## src/rtl/msx_rom_mapper_gen.sv

```systemverilog
// Multi-mode MSX cartridge ROM mapper (Konami-SCC, Konami, ASCII8, ASCII16).
// Z80 writes into the slot are synchronised, edge-detected and decoded into
// four bank registers. The read path maps the current address onto the upper
// flash address lines and drives the flash chip select with no clock latency.
module msx_rom_mapper_gen #(
  parameter int BANK_W      = 6,
  parameter int SEL_W       = 1,
  parameter int SYNC_STAGES = 2
) (
  input  logic                    clk,
  input  logic                    reset_n,
  input  logic [1:0]              mode,
  input  logic [SEL_W-1:0]        outer_sel,
  input  logic [15:0]             a,
  input  logic [7:0]              d,
  input  logic                    sltsl_n,
  input  logic                    rd_n,
  input  logic                    wr_n,
  output logic                    rom_cs_n,
  output logic [SEL_W+BANK_W-1:0] flash_a_hi,
  output logic                    bank_upd,
  output logic [1:0]              mode_q
);

  localparam logic [1:0] MODE_KONAMI_SCC = 2'd0;
  localparam logic [1:0] MODE_KONAMI     = 2'd1;
  localparam logic [1:0] MODE_ASCII8     = 2'd2;
  localparam logic [1:0] MODE_ASCII16    = 2'd3;

  // ASCII16 registers hold one bit less than the 8KB modes: a[13] supplies the LSB.
  localparam logic [BANK_W-1:0] LOW_MASK = BANK_W'((1 << (BANK_W - 1)) - 1);

  logic [SYNC_STAGES-1:0]     sltsl_sync_q, sltsl_sync_d;
  logic [SYNC_STAGES-1:0]     wr_sync_q, wr_sync_d;
  logic [SYNC_STAGES-1:0]     fill_q, fill_d;
  logic                       armed_q, armed_d;
  logic                       prev_wr_q, prev_wr_d;
  logic                       bank_upd_q, bank_upd_d;
  logic [1:0]                 mode_d;
  logic [3:0][BANK_W-1:0]     bank_reg_q, bank_reg_d;

  logic                       wr_act;
  logic                       pipe_busy;
  logic                       commit;
  logic                       hit;
  logic [1:0]                 hit_idx;
  logic [BANK_W-1:0]          wr_data;
  logic                       in_win;
  logic [1:0]                 page;
  logic [BANK_W-1:0]          r16;
  logic [BANK_W-1:0]          bank;
  logic                       unused_bits;

  assign unused_bits = ^{a[10:0], d};

  // Decode which bank register (if any) a write at the live address targets.
  always_comb begin
    hit     = 1'b0;
    hit_idx = 2'd0;
    case (mode_q)
      MODE_KONAMI_SCC: begin
        case (a[15:11])
          5'h0A:   begin hit = 1'b1; hit_idx = 2'd0; end
          5'h0E:   begin hit = 1'b1; hit_idx = 2'd1; end
          5'h12:   begin hit = 1'b1; hit_idx = 2'd2; end
          5'h16:   begin hit = 1'b1; hit_idx = 2'd3; end
          default: hit = 1'b0;
        endcase
      end
      MODE_KONAMI: begin
        case (a[15:13])
          3'd3:    begin hit = 1'b1; hit_idx = 2'd1; end
          3'd4:    begin hit = 1'b1; hit_idx = 2'd2; end
          3'd5:    begin hit = 1'b1; hit_idx = 2'd3; end
          default: hit = 1'b0;
        endcase
      end
      MODE_ASCII8: begin
        if (a[15:13] == 3'd3) begin
          hit     = 1'b1;
          hit_idx = a[12:11];
        end
      end
      default: begin
        case (a[15:11])
          5'h0C:   begin hit = 1'b1; hit_idx = 2'd0; end
          5'h0E:   begin hit = 1'b1; hit_idx = 2'd1; end
          default: hit = 1'b0;
        endcase
      end
    endcase
    wr_data = (mode_q == MODE_ASCII16) ? (d[BANK_W-1:0] & LOW_MASK) : d[BANK_W-1:0];
  end

  // Next state: strobe synchronisers, one-commit-per-strobe edge detect, bank registers.
  // The armed flag keeps a strobe already in progress at reset release from committing:
  // it only sets once the synchroniser has refilled with real samples and seen no strobe.
  always_comb begin
    sltsl_sync_d = {sltsl_sync_q[SYNC_STAGES-2:0], sltsl_n};
    wr_sync_d    = {wr_sync_q[SYNC_STAGES-2:0], wr_n};
    fill_d       = {fill_q[SYNC_STAGES-2:0], 1'b1};
    wr_act       = ~sltsl_sync_q[SYNC_STAGES-1] & ~wr_sync_q[SYNC_STAGES-1];
    pipe_busy    = |(~sltsl_sync_q & ~wr_sync_q);
    armed_d      = armed_q | (fill_q[SYNC_STAGES-1] & ~pipe_busy);
    commit       = wr_act & ~prev_wr_q & armed_q;
    prev_wr_d    = wr_act;
    bank_upd_d   = commit & hit;
    mode_d       = mode_q;
    bank_reg_d   = bank_reg_q;
    if (commit && hit) begin
      bank_reg_d[hit_idx] = wr_data;
    end
    if (!reset_n) begin
      sltsl_sync_d = '1;
      wr_sync_d    = '1;
      fill_d       = '0;
      armed_d      = 1'b0;
      prev_wr_d    = 1'b1;
      bank_upd_d   = 1'b0;
      mode_d       = mode;
      if (mode == MODE_KONAMI_SCC || mode == MODE_KONAMI) begin
        bank_reg_d[0] = BANK_W'(0);
        bank_reg_d[1] = BANK_W'(1);
        bank_reg_d[2] = BANK_W'(2);
        bank_reg_d[3] = BANK_W'(3);
      end else begin
        bank_reg_d = '0;
      end
    end
  end

  // State register; reset is folded into the next-state logic above.
  always_ff @(posedge clk) begin
    sltsl_sync_q <= sltsl_sync_d;
    wr_sync_q    <= wr_sync_d;
    fill_q       <= fill_d;
    armed_q      <= armed_d;
    prev_wr_q    <= prev_wr_d;
    bank_upd_q   <= bank_upd_d;
    mode_q       <= mode_d;
    bank_reg_q   <= bank_reg_d;
  end

  // Combinational read path: select the page register and build the flash high address.
  always_comb begin
    in_win = (a >= 16'h4000) && (a <= 16'hBFFF);
    page   = in_win ? (a[14:13] - 2'd2) : a[14:13];
    r16    = bank_reg_q[{1'b0, page[1]}];
    if (mode_q == MODE_ASCII16) begin
      bank = ((r16 & LOW_MASK) << 1) | BANK_W'(a[13]);
    end else begin
      bank = bank_reg_q[page];
    end
    rom_cs_n   = ~(in_win & ~sltsl_n & ~rd_n);
    flash_a_hi = {outer_sel, bank};
  end

  assign bank_upd = bank_upd_q;

endmodule

```

## config.mk

```make
export PLATFORM = ihp-sg13g2
export DESIGN_NAME = msx_rom_mapper_gen
export DESIGN_NICKNAME = d
export VERILOG_FILES = /design/src/rtl/msx_rom_mapper_gen.sv
export SDC_FILE = /design/constraint.sdc
export NUM_CORES = 1
export LEC_CHECK = 0
export BUFFER_PORTS_ARGS = -buffer_cell sg13g2_buf_2
export CAP_MARGIN = 10
export CORE_ASPECT_RATIO = 0.8
export CORE_MARGIN = 20
export CORE_UTILIZATION = 50
export CTS_BUF_LIST = sg13g2_buf_8
export CTS_CLUSTER_DIAMETER = 100
export DETAILED_ROUTE_END_ITERATION = 8
export GPL_TIMING_DRIVEN = 0
export PLACE_DENSITY = 0.78
export SETUP_SLACK_MARGIN = 0.2
export SLEW_MARGIN = 30
export SYNTH_ARGS = -nofsm -noshare
export SYNTH_HDL_FRONTEND = slang
export SYNTH_SLANG_ARGS = --single-unit
```

## constraint.sdc

```tcl
create_clock -name clk -period 1.4 [get_ports clk]
set_input_delay 0.07 -clock clk [delete_from_list [all_inputs] [get_ports clk]]
set_output_delay 0.07 -clock clk [all_outputs]
set_load 0.01 [all_outputs]
```

==> results of run 1 <==
## worst max-delay path, stage by stage (launching register included)
cell and delay, ns:
dfrbpq_2 0.19, buf_8 0.08, inv_2 0.06, or4_1 0.23, buf_2 0.09, nor2_2 0.07, o21ai_1 0.07, buf_4 0.10
mux2_1 0.13
## layout make-up
class / instances / area (sq um)
multi-input combinational: 149 / 1785
clock buffer: 9 / 212.3
tie: 35 / 254.0
fill: 332 / 2192
sequential: 35 / 1724
inverter: 8 / 50.80
timing repair buffer: 49 / 468.1
clock inverter: 5 / 27.22
buffer: 13 / 112.5
## state kept, by name (all words and copies together) (netlist names)
signal	cells
bank_reg_q	24
fill_q	2
mode_q	2
sltsl_sync_q	2
wr_sync_q	2
armed_q	1
bank_upd	1
prev_wr_q	1
## power groups by stage
stage | Sequential, mW | Combinational [mW] | Clock, mW
final | 1.39 | 0.199 | 0.762
after global placement | 1.40 | 0.163 | 0
after CTS | 1.38 | 0.188 | 0.780
after global routing | 1.39 | 0.220 | 0.820
after detailed placement | 1.39 | 0.181 | 0
after floorplan | 1.40 | 0.112 | 0
## metrics by stage
step	worst slack (ns)	hold slack, ns	power [mW]	instances
after floorplan	0.2488	0.1022	1.508	240
after detailed placement	0.03775	0.1687	1.576	279
after CTS	0.2080	0.05086	2.352	295
final	0.2383	0.06133	2.350	303
after global routing	0.1715	0.05858	2.430	303
after global placement	0.1050	0.1671	1.564	268
## cell families after synthesis
kind of cell / count (synthesis) / synth area share (%)
AND/OR/NAND/NOR: 87 / 22.53
multiplexers: 28 / 16.90
flip-flops: 35 / 47.11
AO/OA/AOI/OAI: 34 / 8.972
buffers and inverters: 21 / 4.287
other: 1 / 0.1994
## metal layers
| layer | wire [microns] | up-vias | share of wire [%] |
|---|---|---|---|
| Metal3 | 3032 | 37 | 43 |
| Metal5 | 0 | - | 0 |
| Metal4 | 237 | 0 | 3.4 |
| Metal2 | 3788 | 699 | 54 |
| Metal1 | - | 899 | - |
## repair_timing
item                                   CTS  global route
gates resized for setup                  9            13
hold buffers                             1             0
setup endpoints to repair               25            26
setup buffers                            1             8
endpoints found under the hold margin    1             0
pin swaps                                2             5
## synthesized netlist by cell type
cell       n
dfrbpq_1  35
and2_1    30
mux2_1    19
o21ai_1   17
a21oi_1   12
nand2b_1  12
nand2_1   10
buf_1      9
nor3_1     8
inv_1      7
nor2b_1    6
mux4_1     5
nand3b_1   5
mux2_2     4
a21o_1     3
buf_2      3
nor2_1     3
or2_1      3
nand3_1    2
nand4_1    2
a221oi_1   1
a22oi_1    1
and3_1     1
and4_1     1
buf_4      1
inv_4      1
nor2_2     1
nor4_2     1
or3_1      1
or4_1      1
tiehi      1
## worst paths after layout
check / slack, ns / end / from
setup / recovery: 0.24 / bank_reg_q[23]$_SDFFCE_PN0P_ / mode_q[1]$_DFFE_PN_
hold / removal: 0.06 / sltsl_sync_q[0]$_SDFF_PN1_ / sltsl_n
setup reg to reg: 0.24 / bank_reg_q[23]$_SDFFCE_PN0P_ / mode_q[1]$_DFFE_PN_
hold reg to reg: 0.26 / fill_q[1]$_SDFF_PN0_ / fill_q[0]$_DFF_P_
==> run summary, run 1 <==
Power and ir drop
- **worst ir drop on vdd** 0.003684 V
- **proportion of total power due to net switching** 16.94%
- **net switching power figure** 0.3980 mW
- **reported leakage power** 165.8 nW
- **internal power component** 1.952 mW
- **Clk pwr share** 32.4%
- **fraction of power consumed by sequential logic** 59.1%
- **share of total power in combinational logic** 8.5%
- **power density over the cells** 507.1 nW/um^2

STA
- **worst-case clock skew** 0.003802 ns
- **measured slew at the worst slew-check pin** 0.2681 ns
- **sum of negative setup slack** 0 ns
- **final hold vios** 0
- **fmax** 860.8 MHz
- **final max-slew violation count** 0
- **max-fanout violation count** 0
- **number of setup violations in the final report** 0
- **post-route fraction of the period consumed by the critical path** 82.98%
- **RSZ-0062 raised after global routing** true
- **headroom to the max-slew limit** 89.31%
- **post-route minimum period** 1.162 ns

Finish
- **commonest cells after routing, fill and taps aside** 35 x tiehi, 33 x buf_2, 30 x and2_1, 30 x dfrbpq_1, 22 x buf_1
- **share of the core filled with cells** 67.89%
- **number of antenna diodes** 0
- **fraction of layout instances using a drive strength above 1** 21.45%
- **area added between synthesis and finish** 27.32%
- **final net count** 332
- **most frequent standard cell in the layout excluding fill and tap cells** tiehi
- **Finished Cell Area** 4634 sq um

Setup path
- **crit-path max FO** 8
- **Critical Path RT** 1.45 ns
- **crit path capture type** flip-flop
- **worst-case reg-to-reg path depth** 8
- **arrival time worst endpoint** 1.21 ns
- **kind of start point of the critical path** flip-flop
- **critical path start-end classification** flip-flop to flip-flop

GRT
- **antenna violations before repair** 0
- **total routing usage reported by global routing** 6.355%
- **peak-usage layer in the global routing report** Metal2
- **GRT Metal4 Usage** 0%
- **first-pass GRT wire length** 10700 microns
- **largest net degree at the start of global routing** 9
- **grt Metal2 use** 15.54%
- **remaining global-route overflow** 0
- **vias in the first global route** 1661
- **Metal3 Usage GRT** 10.39%

Floorplan
- **CORE AREA** 6826 sq um
- **Top-Level Pins** 43
- **chip height** 116.3 microns
- **die width** 135.4 microns
- **number of rows in the core area** 19
- **starting density of the core** 53.32%
- **die area** 15750 sq um
- **# Taps** 0

Run
- **number of max-cap violations** 0

Place
- **count of input and output buffers** 28
- **detailed-placement wirelength estimate** 5274 microns
- **weighted congestion at the end of routability-driven global placement** 0.4951
- **Placement Cell Area** 4220 sq um

Detailed routing
- **routed len/inst** 23.29 microns
- **total length of routed wires** 7057 microns
- **number of detailed-route iterations in the first pass** 4
- **DR iter-0 viols** 72
- **DRC violation count after routing** 0
- **via count** 1635
- **routed vias/inst** 5.396
- **antenna-violating nets left** 0

Clock tree
- **clk root buf** buf_8
- **CTS max path bufs** 2
- **clock latency on the worst-skew pair** 0.17 ns
- **total clock sinks** 35
- **CTS tree** built
- **number of buffers created by CTS** 9
- **Worst-path clk slew** 0.03 ns
- **deepest level of the CTS H-tree** 3

Worst hold path
- **type of the worst min-delay path** input pin to flip-flop
- **Worst Hold Depth** 2

Synth
- **cell taking the most area after synthesis** dfrbpq_1
- **distinct cell type count of the synthesized netlist** 31
- **proportion of synthesized chip area in sequential cells** 47.11%
- **Syn Inst Count** 206
- **number of synthesized register bits** 35
- **area share of the leading cell type in the synthesized netlist** 47.11%
- **Synth warnings** 1
- **cell types with the largest area share after synthesis** dfrbpq_1 47%, mux2_1 9.5%, and2_1 7.5%, mux4_1 5.2%, o21ai_1 4.2%
- **Post-Synthesis Cell Area** 3640 sq um
- **post-synthesis average cell area** 17.67 sq um

Status
- **result of the run** completed

No activity file was read; power rests on OpenSTA's default activity.
==> run 2, diff against run 1 <==
==> constraint.sdc (replaced) <==
create_clock -name clk -period 1.09 [get_ports clk]
set_input_delay 0.0545 -clock clk [delete_from_list [all_inputs] [get_ports clk]]
set_output_delay 0.0545 -clock clk [all_outputs]
set_load 0.01 [all_outputs]
==> run 2 against run 1 <==
Net effect:
- the flow now finishes with violations (negative setup slack)
- sequential share of layout area is 3.3 points lower
- worst hold slack lost 0.014 ns
- combinational power rose by 91%
- count of clock-buffer cells in the layout stayed put
- final area up 9.6%
- clock skew down 0.0019 ns
- die area unchanged
- via count increased by 14%
- routed wire length rose by 23%
- critical path type unchanged
==> run summary, run 2 (synthesis results as in run 1) <==
STA
- **final max-slew violation count** 0
- **RSZ-0062 raised after global routing** true
- **post-route minimum period** 1.225 ns
- **worst-case clock skew** 0.001872 ns
- **minimum hold slack** 0.04733 ns
- **max-fanout violation count** 0
- **final hold vios** 0
- **number of setup violations in the final report** 23
- **post-route fraction of the period consumed by the critical path** 112.4%
- **fmax** 816.1 MHz
- **measured slew at the worst slew-check pin** 0.2542 ns
- **Worst Slack Setup Final** -0.1353 ns
- **sum of negative setup slack** -1.240 ns
- **headroom to the max-slew limit** 89.86%

Place
- **detailed-placement wirelength estimate** 5400 microns
- **post-placement cell count** 279
- **weighted congestion at the end of routability-driven global placement** 0.4950
- **count of input and output buffers** 28
- **Placement Cell Area** 4257 sq um

Status
- **result of the run** complete, but fails checks
- **violated checks** negative setup slack

Clock tree
- **deepest level of the CTS H-tree** 3
- **Worst-path clk slew** 0.03 ns
- **CTS max path bufs** 2
- **total clock sinks** 35
- **number of buffers created by CTS** 9
- **clk root buf** buf_8
- **clock latency on the worst-skew pair** 0.17 ns
- **CTS tree** built

Worst hold path
- **type of the worst min-delay path** input pin to flip-flop
- **Worst Hold Depth** 2
- **hold_sp** sltsl_n

Setup path
- **reg2reg start** mode_q[0]$_DFFE_PN_
- **crit path cell chain** buf_8 -> buf_8 -> nor2_2 -> a21oi_2 -> a221oi_1 -> nand4_1 -> buf_4 -> mux2_1
- **Largest stage delay, worst path** 0.19 ns
- **worst-case reg-to-reg path depth** 8
- **arrival time worst endpoint** 1.28 ns
- **beginning of the critical path** mode_q[0]$_DFFE_PN_
- **Critical-path top delay cell** dfrbpq_2
- **number of stages on the worst setup path** 8
- **critical path start-end classification** flip-flop to flip-flop
- **buffering stage count on the worst path with inverters included** 3
- **crit-path max FO** 6
- **crit path capture type** flip-flop
- **most frequent cell on the critical path** buf_8
- **gate family responsible for the most delay along the worst path** buffers and inverters
- **Critical Path RT** 1.14 ns
- **kind of start point of the critical path** flip-flop

Finish
- **Largest Register** bank_reg_q
- **Final Instance Count excl. Fillers** 320
- **Largest register FFs** 24
- **fraction of layout instances using a drive strength above 1** 30.63%
- **commonest cells after routing, fill and taps aside** 38 x buf_2, 35 x tiehi, 30 x dfrbpq_1
- **most frequent standard cell in the layout excluding fill and tap cells** buf_2
- **final net count** 349
- **area added between synthesis and finish** 39.58%
- **Finished Cell Area** 5080 sq um
- **number of antenna diodes** 0
- **filler instances** 290

Floorplan
- **chip height** 116.3 microns
- **die width** 135.4 microns
- **starting density of the core** 53.32%
- **CORE AREA** 6826 sq um
- **die area** 15750 sq um
- **# Taps** 0
- **Top-Level Pins** 43
- **number of rows in the core area** 19

Power and ir drop
- **fraction of power consumed by sequential logic** 56.7%
- **power density over the cells** 620.0 nW/um^2
- **internal power component** 2.586 mW
- **Clk pwr share** 31.2%
- **overall power consumption** 3.150 mW
- **share of total power in combinational logic** 12.1%
- **worst ir drop on vdd** 0.008690 V
- **net switching power figure** 0.5631 mW
- **proportion of total power due to net switching** 17.88%
- **reported leakage power** 151.5 nW

GRT
- **largest net degree at the start of global routing** 9
- **remaining global-route overflow** 0
- **vias in the first global route** 1768
- **total routing usage reported by global routing** 6.928%
- **first-pass GRT wire length** 11750 microns
- **antenna violations before repair** 0

Detailed routing
- **total length of routed Metal3 wires** 3387 microns
- **via count** 1871
- **Metal2 Routed Length** 4548 microns
- **routed vias/inst** 5.847
- **routed length on Metal4** 726 microns
- **DR iter-0 viols** 127
- **antenna-violating nets left** 0
- **routed len/inst** 27.09 microns
- **number of detailed-route iterations in the first pass** 4
- **DRC violation count after routing** 0
- **total length of routed wires** 8669 microns

Run
- **number of max-cap violations** 0

==> run 2: changes by cell type in the layout (fill, tap and decap cells not counted), sizes merged <==
cell,change
buf,+17
==> run 2: power by group through the flow <==
stage	Combinational, mW	Clock, mW	Sequential (mW)
floorplan	0.147	0	1.80
global placement	0.214	0	1.80
detailed placement	0.240	0	1.79
CTS	0.299	0.988	1.78
global route	0.408	1.04	1.79
finish	0.380	0.984	1.79
==> run 2: what timing repair did <==
action / 4_1_cts / 5_1_grt
gates resized for setup: 39 / 19
setup buffers: 15 / 11
pin swaps: 16 / 11
gates cloned: 0 / 0
hold buffers: 1 / 0
hold endpoints to repair: 1 / 0
endpoints found under the setup margin: 36 / 36
==> run 2: final timing paths <==
| check | to | slack [ns] |
|---|---|---|
| worst max-delay path | bank_reg_q[1]$_SDFFCE_PN0P_ | -0.14 |
| worst min-delay path | sltsl_sync_q[0]$_SDFF_PN1_ | 0.05 |
| worst min register to register | fill_q[1]$_SDFF_PN0_ | 0.26 |
| worst max register to register | bank_reg_q[1]$_SDFFCE_PN0P_ | -0.14 |
==> run 2: metal layers <==
metal / up-vias / part of all wire, % / global-route usage [%]
Metal4: 2 / 8.4 / 0.2916
Metal2: 839 / 52 / 17.91
Metal5: - / 0.081 / 0
Metal1: 933 / - / -
Metal3: 97 / 39 / 10.34
==> run 2: metrics by stage <==
stage                     util (%)  worst slack [ns]
final                        74.43           -0.1353
after global routing         74.43           -0.2065
after CTS                    71.03          -0.03211
after detailed placement     62.36           -0.1952
after global placement       61.19           -0.1641
after floorplan                  -          0.009927
==> run 2: area by class of cell <==
| cell class | instances | area (sq um) | area share [%] |
|---|---|---|---|
| clock buffers | 9 | 212.3 | 4.179 |
| plain buffers | 13 | 137.9 | 2.714 |
| flip-flops and latches | 35 | 1724 | 33.93 |
| inverters | 8 | 74.39 | 1.464 |
| clock inverters | 5 | 27.22 | 0.5357 |
| tie cells | 35 | 254.0 | 5.000 |
| multi-input cells | 149 | 1860 | 36.61 |
| repair buffers | 66 | 791.1 | 15.57 |
==> run 2: worst register-to-register path, delay by kind of cell (launching register included) <==
family | cells | stage delay [ns]
multiplexers | 1 | 0.15
AO/OA/AOI/OAI | 2 | 0.23
AND/OR/NAND/NOR | 2 | 0.23
flip-flops | 1 | 0.19
buffers and inverters | 3 | 0.30
==> run 3, diff against run 2 <==
--- a/config.mk
+++ b/config.mk
@@ -13,10 +13,10 @@
 export CTS_BUF_LIST = sg13g2_buf_8
 export CTS_CLUSTER_DIAMETER = 100
 export DETAILED_ROUTE_END_ITERATION = 8
-export GPL_TIMING_DRIVEN = 0
 export PLACE_DENSITY = 0.78
 export SETUP_SLACK_MARGIN = 0.2
 export SLEW_MARGIN = 30
 export SYNTH_ARGS = -nofsm -noshare
 export SYNTH_HDL_FRONTEND = slang
 export SYNTH_SLANG_ARGS = --single-unit
+export TNS_END_PERCENT = 20
==> run 3 against run 2 <==
Net effect:
- the run still ends with negative setup slack unresolved
- sequential share of layout area grew 2.7 points
- maximum frequency up 7.4%
- core utilization down 5.7 points
- clock skew rose by 0.0020 ns
- count of clock-buffer cells in the layout did not move
- routed wire length fell by 24%
- die area is the same
- non-clock buffer count shrank 14
- largest power group unchanged
- clock power up 1%
==> run summary, run 3 (synthesis results as in run 1) <==
Place
- **weighted congestion at the end of routability-driven global placement** 0.4905
- **post-placement cell count** 288
- **detailed-placement wirelength estimate** 5084 microns
- **count of input and output buffers** 27
- **Placement Cell Area** 4320 sq um
- **Post-Place Worst Slack** -0.03726 ns

GRT
- **remaining global-route overflow** 0
- **largest net degree at the start of global routing** 9
- **vias in the first global route** 1719
- **antenna violations before repair** 0
- **total routing usage reported by global routing** 6.161%
- **first-pass GRT wire length** 10680 microns

Floorplan
- **chip height** 116.3 microns
- **# Taps** 0
- **number of rows in the core area** 19
- **die width** 135.4 microns
- **CORE AREA** 6826 sq um
- **starting density of the core** 53.32%
- **die area** 15750 sq um
- **Top-Level Pins** 43

Setup path
- **kind of start point of the critical path** flip-flop
- **setup slack of the most critical reg-to-reg path** -0.05 ns
- **reg2reg start** mode_q[0]$_DFFE_PN_
- **worst reg2reg path endpoint** bank_reg_q[0]$_SDFFCE_PN0P_
- **beginning of the critical path** mode_q[0]$_DFFE_PN_
- **Critical Path RT** 1.14 ns
- **critical path start-end classification** flip-flop to flip-flop
- **arrival time worst endpoint** 1.19 ns
- **crit-path max FO** 7
- **capturing instance or port of the critical path** bank_reg_q[0]$_SDFFCE_PN0P_
- **worst-case reg-to-reg path depth** 6
- **crit path capture type** flip-flop

Finish
- **filler instances** 347
- **Largest register FFs** 24
- **fraction of layout instances using a drive strength above 1** 21.43%
- **Largest Register** bank_reg_q
- **share of the core filled with cells** 68.71%
- **final net count** 335
- **number of antenna diodes** 0
- **Final Instance Count excl. Fillers** 308
- **area added between synthesis and finish** 28.86%
- **Finished Cell Area** 4690 sq um
- **commonest cells after routing, fill and taps aside** 35 x tiehi, 34 x buf_2, 32 x dfrbpq_1
- **most frequent standard cell in the layout excluding fill and tap cells** tiehi

Clock tree
- **CTS tree** built
- **number of buffers created by CTS** 9
- **clk root buf** buf_8
- **clock latency on the worst-skew pair** 0.17 ns
- **Worst-path clk slew** 0.03 ns
- **deepest level of the CTS H-tree** 3
- **CTS max path bufs** 2
- **total clock sinks** 35

Power and ir drop
- **worst ir drop on vdd** 0.004716 V
- **overall power consumption** 3.045 mW
- **power density over the cells** 649.1 nW/um^2
- **reported leakage power** 159.2 nW

STA
- **number of setup violations in the final report** 7
- **max-fanout violation count** 0
- **post-route minimum period** 1.141 ns
- **RSZ-0062 raised after global routing** true
- **minimum hold slack** 0.04538 ns
- **measured slew at the worst slew-check pin** 0.1788 ns
- **final hold vios** 0
- **post-route fraction of the period consumed by the critical path** 104.7%
- **worst-case clock skew** 0.003832 ns
- **sum of negative setup slack** -0.2813 ns
- **fmax** 876.2 MHz
- **headroom to the max-slew limit** 92.87%
- **Worst Slack Setup Final** -0.05130 ns
- **final max-slew violation count** 0

Detailed routing
- **via count** 1639
- **DR iter-0 viols** 118
- **routed vias/inst** 5.321
- **total length of routed wires** 6601 microns
- **number of detailed-route iterations in the first pass** 4
- **DRC violation count after routing** 0
- **antenna-violating nets left** 0
- **routed len/inst** 21.43 microns

Status
- **violated checks** negative setup slack
- **result of the run** complete, but fails checks

Worst hold path
- **type of the worst min-delay path** input pin to flip-flop

Run
- **number of max-cap violations** 0

run 3: final cells by class:
cell class	count	area (sq um)	share of cell area [%]
clock buffer	9	212.3	4.526
clock inverter	7	38.10	0.8124
inverter	8	50.80	1.083
multi-input combinational	149	1794	38.26
sequential	35	1720	36.67
tie	35	254.0	5.416
timing repair buffer	65	620.5	13.23
run 3: metal layers:
layer	track usage (%)	up-vias	wire length, microns
Metal5	0	-	0
Metal4	0	0	132
Metal2	15.92	696	3771
Metal3	9.404	33	2697
Metal1	-	910	-
run 3: where the power goes:
| group | internal, mW | switching [mW] |
|---|---|---|
| combinational | 0.132 | 0.131 |
| clock | 0.624 | 0.373 |
| sequential | 1.77 | 0.0185 |
run 3: critical path, stage by stage (launching register included):
cell and delay (ns):
dfrbpq_2 0.21, nand2b_1 0.08, nand3_1 0.12, a221oi_1 0.18, nand4_1 0.15, buf_4 0.14
mux2_1 0.14
run 3: worst min-delay path by stage:
stage,depth (start not counted),endpoint,start
after global placement,0,flash_a_hi[6],outer_sel
final,2,wr_sync_q[0]$_SDFF_PN1_,wr_n
after detailed placement,0,flash_a_hi[6],outer_sel
after CTS,2,wr_sync_q[0]$_SDFF_PN1_,wr_n
after floorplan,0,fill_q[0]$_DFF_P_,reset_n
after global routing,2,wr_sync_q[0]$_SDFF_PN1_,wr_n
run 3: timing repair:
item,in CTS,in global routing
setup buffers,4,0
resized for setup,13,2
setup endpoints to repair,30,31
pin swaps,18,4
hold buffers,0,0
